**src/rtl/proc_ctrl_pkg.sv**
```systemverilog
// proc_ctrl_pkg: shared states, defaults and types for the processor run controller
package proc_ctrl_pkg;
  typedef enum logic [2:0] {
    IDLE  = 3'd0,
    I_EN  = 3'd1,
    I_CHK = 3'd2,
    RUN   = 3'd3,
    BRK   = 3'd4
  } ctrl_state_t;
  localparam logic [3:0] DEF_FETCH_STATE = 4'h1;
  localparam int         DEF_RUN_DIV     = 25_000_000;
  typedef logic [6:0] pc_t;
endpackage

```
**src/rtl/proc_run_ctrl_rate_div.sv**
```systemverilog
// rate_div: loadable down-counter with terminal count, auto-reloads to N-1 while enabled
module rate_div
  import proc_ctrl_pkg::*;
#(
  parameter int N = DEF_RUN_DIV
) (
  input  logic i_clk,
  input  logic i_rst_n,
  input  logic i_clr,
  input  logic i_load,
  input  logic i_en,
  output logic o_tc
);
  localparam int W = $clog2(N);
  localparam logic [W-1:0] TOP = W'(N - 1);
  logic [W-1:0] r_cnt;
  // clear wins over load; reload on terminal count keeps the period at exactly N
  always_ff @(posedge i_clk or negedge i_rst_n)
    if (!i_rst_n) r_cnt <= '0;
    else if (i_clr) r_cnt <= '0;
    else if (i_load || (i_en && o_tc)) r_cnt <= TOP;
    else if (i_en) r_cnt <= r_cnt - 1'b1;
  assign o_tc = r_cnt == '0;
endmodule

```
**src/rtl/proc_run_ctrl.sv**
```systemverilog
// proc_run_ctrl: step/instruction-step/free-run enable generator for the processor; PROC_BREAKPOINT_EN adds a PC breakpoint
module proc_run_ctrl
  import proc_ctrl_pkg::*;
#(
  parameter int                PC_W        = 7,
  parameter int                ST_W        = 4,
  parameter logic [ST_W-1:0]   FETCH_STATE = ST_W'(DEF_FETCH_STATE),
  parameter int                RUN_DIV     = DEF_RUN_DIV
) (
  input  logic            Clk,
  input  logic            Reset,
  input  logic            StepPulse,
  input  logic            RunToggle,
  input  logic            StepMode,
  input  logic [ST_W-1:0] ProcState,
  input  logic [PC_W-1:0] PC_In,
  input  logic [PC_W-1:0] BreakAddr,
  input  logic            BreakArm,
  output logic            ProcEn,
  output logic            Running,
  output logic            Halted,
  output logic [2:0]      CtrlState,
  output logic [15:0]     EnCount
);
  ctrl_state_t r_state, w_next;
  logic r_en, r_chk, r_abort, w_en, w_load, w_clr, w_tc, w_hit, w_fetch;
  logic [15:0] r_cnt;
  assign w_fetch = ProcState == FETCH_STATE;
`ifdef PROC_BREAKPOINT_EN
  assign w_hit  = BreakArm && w_fetch && (PC_In == BreakAddr);
  assign Halted = r_state == BRK;
`else
  logic w_unused;
  assign w_unused = ^{BreakArm, BreakAddr, PC_In};
  assign w_hit  = 1'b0;
  assign Halted = 1'b0;
`endif
  rate_div #(.N(RUN_DIV)) u_div (
    .i_clk  (Clk),
    .i_rst_n(Reset),
    .i_clr  (w_clr),
    .i_load (w_load),
    .i_en   (r_state == RUN),
    .o_tc   (w_tc)
  );
  // next state and enable decision; the enable is registered so it lands one cycle later
  always_comb begin
    w_next = r_state;
    w_en   = 1'b0;
    w_load = 1'b0;
    w_clr  = 1'b0;
    case (r_state)
      IDLE: begin
        if (RunToggle) begin
          w_next = RUN;
          w_load = 1'b1;
        end else if (StepPulse) begin
          w_en   = 1'b1;
          w_next = StepMode ? I_EN : IDLE;
        end
      end
      I_EN: w_next = I_CHK;
      I_CHK: begin
        if (r_abort || RunToggle) w_next = IDLE;
        else if (!w_fetch) begin
          w_next = I_EN;
          w_en   = 1'b1;
        end else w_next = w_hit ? BRK : IDLE;
      end
      RUN: begin
        if (RunToggle) begin
          w_next = IDLE;
          w_clr  = 1'b1;
        end else if (r_chk && w_hit) begin
          w_next = BRK;
          w_clr  = 1'b1;
        end else w_en = w_tc;
      end
      BRK: begin
        if (RunToggle) begin
          w_next = RUN;
          w_load = 1'b1;
        end else if (StepPulse) w_next = IDLE;
      end
      default: w_next = IDLE;
    endcase
  end
  // state, enable pulse, post-enable check flag, abort latch and enable counter
  always_ff @(posedge Clk or negedge Reset)
    if (!Reset) begin
      r_state <= IDLE;
      r_en    <= 1'b0;
      r_chk   <= 1'b0;
      r_abort <= 1'b0;
      r_cnt   <= '0;
    end else begin
      r_state <= w_next;
      r_en    <= w_en;
      r_chk   <= r_en;
      r_abort <= (r_state == I_EN) && RunToggle;
      r_cnt   <= r_cnt + 16'(w_en);
    end
  assign ProcEn    = r_en;
  assign Running   = r_state inside {RUN, I_EN, I_CHK};
  assign CtrlState = r_state;
  assign EnCount   = r_cnt;
endmodule

```
**config.mk**
```make
export PLATFORM = ihp-sg13g2
export DESIGN_NAME = proc_run_ctrl
export DESIGN_NICKNAME = d
export VERILOG_FILES = /design/src/rtl/proc_ctrl_pkg.sv /design/src/rtl/proc_run_ctrl_rate_div.sv /design/src/rtl/proc_run_ctrl.sv
export SDC_FILE = /design/constraint.sdc
export NUM_CORES = 1
export LEC_CHECK = 0
export ABC_AREA = 1
export BUFFER_PORTS_ARGS = -buffer_cell sg13g2_buf_2
export CORE_AREA = 20 20 116 119
export DETAILED_ROUTE_END_ITERATION = 16
export DIE_AREA = 0 0 136 139
export PLACE_DENSITY = 0.7
export REMOVE_ABC_BUFFERS = 1
export SYNTH_ARGS = -nofsm -noshare
export SYNTH_HDL_FRONTEND = slang
export SYNTH_HIERARCHICAL = 1
export SYNTH_SLANG_ARGS = --single-unit
export TNS_END_PERCENT = 1
```
**constraint.sdc**
```tcl
create_clock -name Clk -period 4.1 [get_ports Clk]
set_input_delay 0.41 -clock Clk [delete_from_list [all_inputs] [get_ports Clk]]
set_output_delay 0.41 -clock Clk [all_outputs]
set_load 0.02 [all_outputs]
```
==> results of run 1 <==
layout make-up:
type / count / area [um2] / area share, %
Timing Repair Buffer: 42 / 356 / 7.49
Clock inverter: 3 / 16.3 / 0.344
Multi-Input combinational cell: 205 / 1860 / 39.2
Sequential cell: 45 / 2200 / 46.4
Inverter: 29 / 163 / 3.44
Clock buffer: 9 / 131 / 2.75
Tie cell: 2 / 14.5 / 0.306
through the flow:
stage,total power [uW],util (%),instances
2_1_floorplan,1200,-,281
3_3_place_gp,1320,51.0,323
3_5_place_dp,1340,51.0,323
4_1_cts,1520,52.6,335
5_1_grt,1600,52.6,335
6_report,1510,52.6,335
final timing paths:
check / start / depth (start not counted) / end
min reg2reg: EnCount[3]$_DFF_PN0_ / 1 / EnCount[3]$_DFF_PN0_
max reg2reg: u_div/r_cnt[1]$_DFFE_PN0P_ / 17 / EnCount[15]$_DFF_PN0_
min: EnCount[3]$_DFF_PN0_ / 1 / EnCount[3]$_DFF_PN0_
max in group asynchronous: Reset / 4 / u_div/r_cnt[1]$_DFFE_PN0P_
max: u_div/r_cnt[1]$_DFFE_PN0P_ / 17 / EnCount[15]$_DFF_PN0_
min in group asynchronous: Reset / 1 / EnCount[12]$_DFF_PN0_
sequential cells by signal (all words and copies together), names as in the netlist:
| name | cells |
|---|---|
| r_abort | 1 |
| EnCount | 16 |
| CtrlState | 2 |
| ProcEn | 1 |
| u_div/r_cnt | 25 |
logic make-up (layout without fill, tap and decap cells):
family          count (synthesis)  after routing  synth area share, %
compound gates                 19             19                 4.08
xor+xnor                       24             24                 8.08
buf+inv                        37             83                 5.47
flops                          45             45                 51.2
other cells                     1              2                0.168
simple gates                  162            162                 31.0
power groups by stage:
stage / Clock, uW / Sequential, uW / Combinational [uW]
global route: 197 / 877 / 528
floorplan: 0 / 880 / 321
detailed placement: 0 / 874 / 465
CTS: 183 / 867 / 467
global placement: 0 / 870 / 452
finish: 177 / 866 / 464
placed cells by master (no fill, tap or decap):
cell type  synthesis  final
inv_4              1      1
buf_2              0     28
a21oi_1            7      7
and2_1             2      2
nand2b_1           7      7
a22oi_1            2      2
nor2b_1            7      7
tielo              1      2
buf_4              2      9
nand2_1           84     84
nor4_1             2      2
inv_1             28     31
nand2_2            4      4
xnor2_1           14     14
nand4_1            5      5
xor2_1            10     10
nor3_1             5      5
nor3_2             5      5
nor2_2             2      2
buf_1              6     14
nor2_1            24     24
dfrbpq_1          45     45
o21ai_1           10     10
nand3_1           14     14
nand3b_1           1      1
per-layer routing:
layer	global-route usage [%]	part of all wire (%)	vias up
Metal5	0	0	-
Metal4	0	1.3	0
Metal3	8.07	44	18
Metal2	12.0	55	799
Metal1	-	-	1031
==> qor.txt, run 1 <==
Seq/Total Area, Yosys -> 51.2%
Peak VDD IR -> 3.79 mV
Metal4 wire length -> 84 um
vias in the first global route -> 1,841
gpl congestion -> 0.519
leak pwr -> 0.288 uW
CP cell instances -> nor2_2 > nand4_1 > nor3_2 > nand4_1 > nor3_2 > nand3_1 > inv_1 > nand2_1 > nand3_1 > nand4_1 > nor3_2 > nand4_1 > nor3_2 > nand3_1 > nor3_2 > nand3_1 > nand2_1
Area Growth Syn to Fin -> 10.1%
pins over their fanout limit -> 0
die width -> 136 um
Top Family by Delay on Critical Path -> simple AND/OR/NAND/NOR gates
slew margin rel. -> 87.7%
Routed Antenna Nets -> 0
wl on Metal2 -> 3480 um
Synth top area share -> 51.2%
Critical Path Max Stage Delay -> 0.32 ns
Clk Tree Root Cell -> buf_4
final hold vios -> 0
first-pass GRT wire length -> 10,600 um
Max-Cap Viols -> 0
die height -> 139 um
Int Power -> 1070 uW
H-tree levels -> 3
Cells after Synth -> 288
via count -> 1,848
crit end category -> register
Setup Total Neg Slack -> 0 ns
Most used DFF post-synth -> dfrbpq_1
initial DRC count -> 92
buffers and inverters on the worst path -> 1
Post-CTS Resized -> 0
Comb pwr share -> 30.8%
Inserted Clock Buffers -> 9
Post-Syn Area -> 4310 um2
Total Routing Usage GR -> 4.93%
hold_buf cts -> 0
largest net degree at the start of global routing -> 9
Slew Limit Fails -> 0
clk_skew -> 0.00737 ns
most frequent cell after synthesis -> nand2_1
status -> finished, final reports clean
setup slack after layout -> 0.819 ns
min Tclk post-route -> 3.28 ns
synthesized area per cell -> 15.0 um2
net switching power -> 441 uW
initial antenna violation count -> 0
Rows -> 25
# diodes -> 0
Worst Hold Margin -> 0.293 ns
Flop pwr share -> 57.4%
vias per std cell -> 5.52
top post-synthesis cells by count -> 84 x nand2_1, 45 x dfrbpq_1, 28 x inv_1, 24 x nor2_1
DRT Wirelength -> 6350 um
die footprint -> 18,900 um2
WL Metal3 -> 2790 um
Port-buffer cells -> 28
Reg2Reg Setup Slack -> 0.82 ns
CTS Buffer Depth -> 2
CP max FO -> 6
RSZ-0062 raised after global routing -> false
DP HPWL -> 4850 um
final net count -> 358
grt total ovfl -> 0
final setup vio count -> 0
Net Sw Frac -> 29.2%
Synth area leader -> dfrbpq_1
Placed Area -> 4600 um2
IO Pins -> 46
Worst Hold Class -> reg2reg
WP data arrival -> 3.39 ns
Initial Utilization -> 47.7%
layout cell share with drive strength beyond 1 -> 14.6%
CP Launch Type -> register
drt wl/cell -> 18.9 um
CTS Sinks -> 45
Filler cells -> 527
TAP cells -> 0
Pwr per Cell Area -> 318 nW/um2
Max Fclk -> 305 MHz
clk slew on worst S/H paths -> 0.04 ns
critical path type -> reg2reg
CP max stage cell -> nand4_1
Placeable Area -> 9030 um2
CTS tree -> built
yosys warns -> 4
fin area -> 4750 um2
post-CTS setup repair buffer count -> 0
main area contributors after synthesis -> dfrbpq_1 51%, nand2_1 14%, xnor2_1 4.7%
drt pass-1 iters -> 4
Synth cell types -> 24
Clock Latency Late Sink -> 0.23 ns
register bit total from synthesis -> 45
pre-CTS setup slack -> 0.862 ns
most used cell along the critical path -> nor3_2
clock network power share -> 11.8%
fin crit share -> 80.0%
drc violations -> 0
Worst Path Required -> 4.21 ns
Slew @ Worst Pin -> 0.308 ns
Power figures use the tool's default switching activity.
==> run 2, diff against run 1 <==
==> constraint.sdc (replaced) <==
create_clock -name Clk -period 3.11 [get_ports Clk]
set_input_delay 0.311 -clock Clk [delete_from_list [all_inputs] [get_ports Clk]]
set_output_delay 0.311 -clock Clk [all_outputs]
set_load 0.02 [all_outputs]
==> run 2 against run 1 <==
Net effect: worst setup slack got worse by 0.40 ns; sequential power increased by 32%; largest cell class unchanged; highest routed layer unchanged; final cell count increased by 1.5%; largest power group unchanged.
==> qor.txt, run 2 (same netlist as run 1, synthesis figures left out) <==
status -> finished, final reports clean
register area -> 2200 um2 (unchanged)
leak pwr -> 0.284 uW (-1.2%)
CP cell instances -> nor2_2 > nand4_1 > buf_4 > nor3_2 > nand4_1 > nor3_2 > nand3_1 > inv_1 > nand2_1 > nand3_1 > nand4_1 > nor3_2 > nand4_1 > nor3_2 > nand3_1 > buf_4 > nor3_2 > nand3_1 > nand2_1
Largest register FFs -> 25 (unchanged)
via count -> 1,875 (+1.5%)
commonest cells after routing, fill and taps aside -> 84 x nand2_1, 45 x dfrbpq_1, 31 x inv_1
Peak VDD IR -> 4.20 mV (+11%)
Worst Hold Class -> in2reg
initial DRC count -> 69 (-25%)
most common cell after layout, fill and taps aside -> nand2_1
Post-CTS Resized -> 0 (unchanged)
clk slew on worst S/H paths -> 0.05 ns (about the same)
Critical Path Max Stage Delay -> 0.21 ns (-0.11 ns)
Filler cells -> 523 (-0.76%)
post-CTS setup repair buffer count -> 0 (unchanged)
min Tclk post-route -> 2.69 ns (-0.590 ns)
critical path type -> reg2reg
clk_skew -> 0.00913 ns (+0.00176 ns)
Slew Limit Fails -> 0 (unchanged)
gpl congestion -> 0.511 (-1.5%)
drt pass-1 iters -> 4 (unchanged)
drt wl/cell -> 19.5 um (+2.9%)
RSZ-0062 raised after global routing -> false
fin crit share -> 86.5% (+6.5 points)
vias in the first global route -> 1,874 (+1.8%)
Setup Total Neg Slack -> 0 ns (unchanged)
largest net degree at the start of global routing -> 9 (unchanged)
final net count -> 363 (+1.4%)
first-pass GRT wire length -> 11,100 um (+4.6%)
WHS Path Cells -> 2 (+1)
Rows -> 25 (unchanged)
Max Fclk -> 372 MHz (+22%)
CTS Buffer Depth -> 2 (unchanged)
Routed Antenna Nets -> 0 (unchanged)
final setup vio count -> 0 (unchanged)
most used cell along the critical path -> nor3_2
H-tree levels -> 3 (unchanged)
Clk Tree Root Cell -> buf_4
slew margin rel. -> 87.4% (-0.31 points)
WP data arrival -> 2.80 ns (-0.59 ns)
IO Pins -> 46 (unchanged)
pins over their fanout limit -> 0 (unchanged)
Largest Register -> u_div/r_cnt
vias per std cell -> 5.51 (about the same)
Placeable Area -> 9030 um2 (unchanged)
Area Growth Syn to Fin -> 11.3%
non-filler cells, final -> 340 (+1.5%)
die footprint -> 18,900 um2 (unchanged)
hold_buf cts -> 0 (unchanged)
die width -> 136 um (unchanged)
Worst Path Required -> 3.22 ns (-0.99 ns)
CP max FO -> 5 (-1)
final hold vios -> 0 (unchanged)
Inst Count DP -> 325 (+0.62%)
die height -> 139 um (unchanged)
CP Launch Type -> register
initial antenna violation count -> 0 (unchanged)
DRT Wirelength -> 6630 um (+4.4%)
Multi-input gate area -> 1860 um2 (unchanged)
Reg2Reg Depth -> 19 (+2)
Clock Latency Late Sink -> 0.24 ns (about the same)
CTS Sinks -> 45 (unchanged)
DP HPWL -> 4960 um (+2.3%)
Pwr per Cell Area -> 416 nW/um2 (+31%)
CTS tree -> built
crit end category -> register
drc violations -> 0 (unchanged)
Inserted Clock Buffers -> 9 (unchanged)
Initial Utilization -> 47.7% (unchanged)
CP max stage cell -> dfrbpq_1
TAP cells -> 0 (unchanged)
Max-Cap Viols -> 0 (unchanged)
Total Routing Usage GR -> 5.22% (+0.29 points)
layout cell share with drive strength beyond 1 -> 15.0% (+0.37 points)
# diodes -> 0 (unchanged)
Slew @ Worst Pin -> 0.316 ns (+0.00782 ns)
Port-buffer cells -> 28 (unchanged)
grt total ovfl -> 0 (unchanged)
-- run 2: cell count changes in the layout (fill, tap and decap cells not counted) --
cell,previous run,this run
buf_1,14,17
buf_4,9,11
-- run 2: cell type report --
type                            count  share of cell area (%)
Sequential cell                    45                    46.0
Multi-Input combinational cell    205                    38.8
Timing Repair Buffer               47                    8.47
Inverter                           29                    3.40
Clock buffer                        9                    2.72
Clock inverter                      3                   0.340
Tie cell                            2                   0.303
-- run 2: worst paths after layout --
path,start,end,slack [ns]
min in group asynchronous,Reset,EnCount[11]$_DFF_PN0_,0.29
max in group asynchronous,Reset,ProcEn$_DFF_PN0_,2.29
hold / removal,RunToggle,CtrlState[1]$_DFFE_PN0P_,0.25
hold reg to reg,EnCount[12]$_DFF_PN0_,EnCount[12]$_DFF_PN0_,0.29
setup / recovery,u_div/r_cnt[1]$_DFFE_PN0P_,EnCount[15]$_DFF_PN0_,0.42
setup reg to reg,u_div/r_cnt[1]$_DFFE_PN0P_,EnCount[15]$_DFF_PN0_,0.42
-- run 2: report_power, final --
group | internal (uW) | switching [uW]
Clock | 109 | 128
Combinational | 263 | 355
Sequential | 1040 | 102
Total | 1410 | 584
-- run 2: worst max-delay path, delay by kind of cell, from the launching register on --
family	cells	cell delay (ns)
flip-flops	1	0.21
AND/OR/NAND/NOR	16	2.10
buffers and inverters	3	0.27
-- run 2: per-layer routing --
| layer | global-route usage (%) | up-vias | wire length [um] |
|---|---|---|---|
| Metal3 | 7.88 | 16 | 2910 |
| Metal5 | 0 | - | 0 |
| Metal4 | 0 | 0 | 66 |
| Metal1 | - | 1044 | - |
| Metal2 | 13.6 | 815 | 3650 |
-- run 2: metrics by stage --
stage                     utilization (%)  cell area (um2)  total power (uW)  setup WS, ns  hold slack [ns]
after global placement               51.1             4610              1740         0.377            0.280
after detailed placement             51.1             4610              1770         0.319            0.282
after floorplan                         -             4240              1580         0.459            0.271
after CTS                            52.7             4760              2000         0.252            0.243
after global routing                 53.1             4800              2120        0.0369            0.238
final                                53.1             4800              2000         0.419            0.254
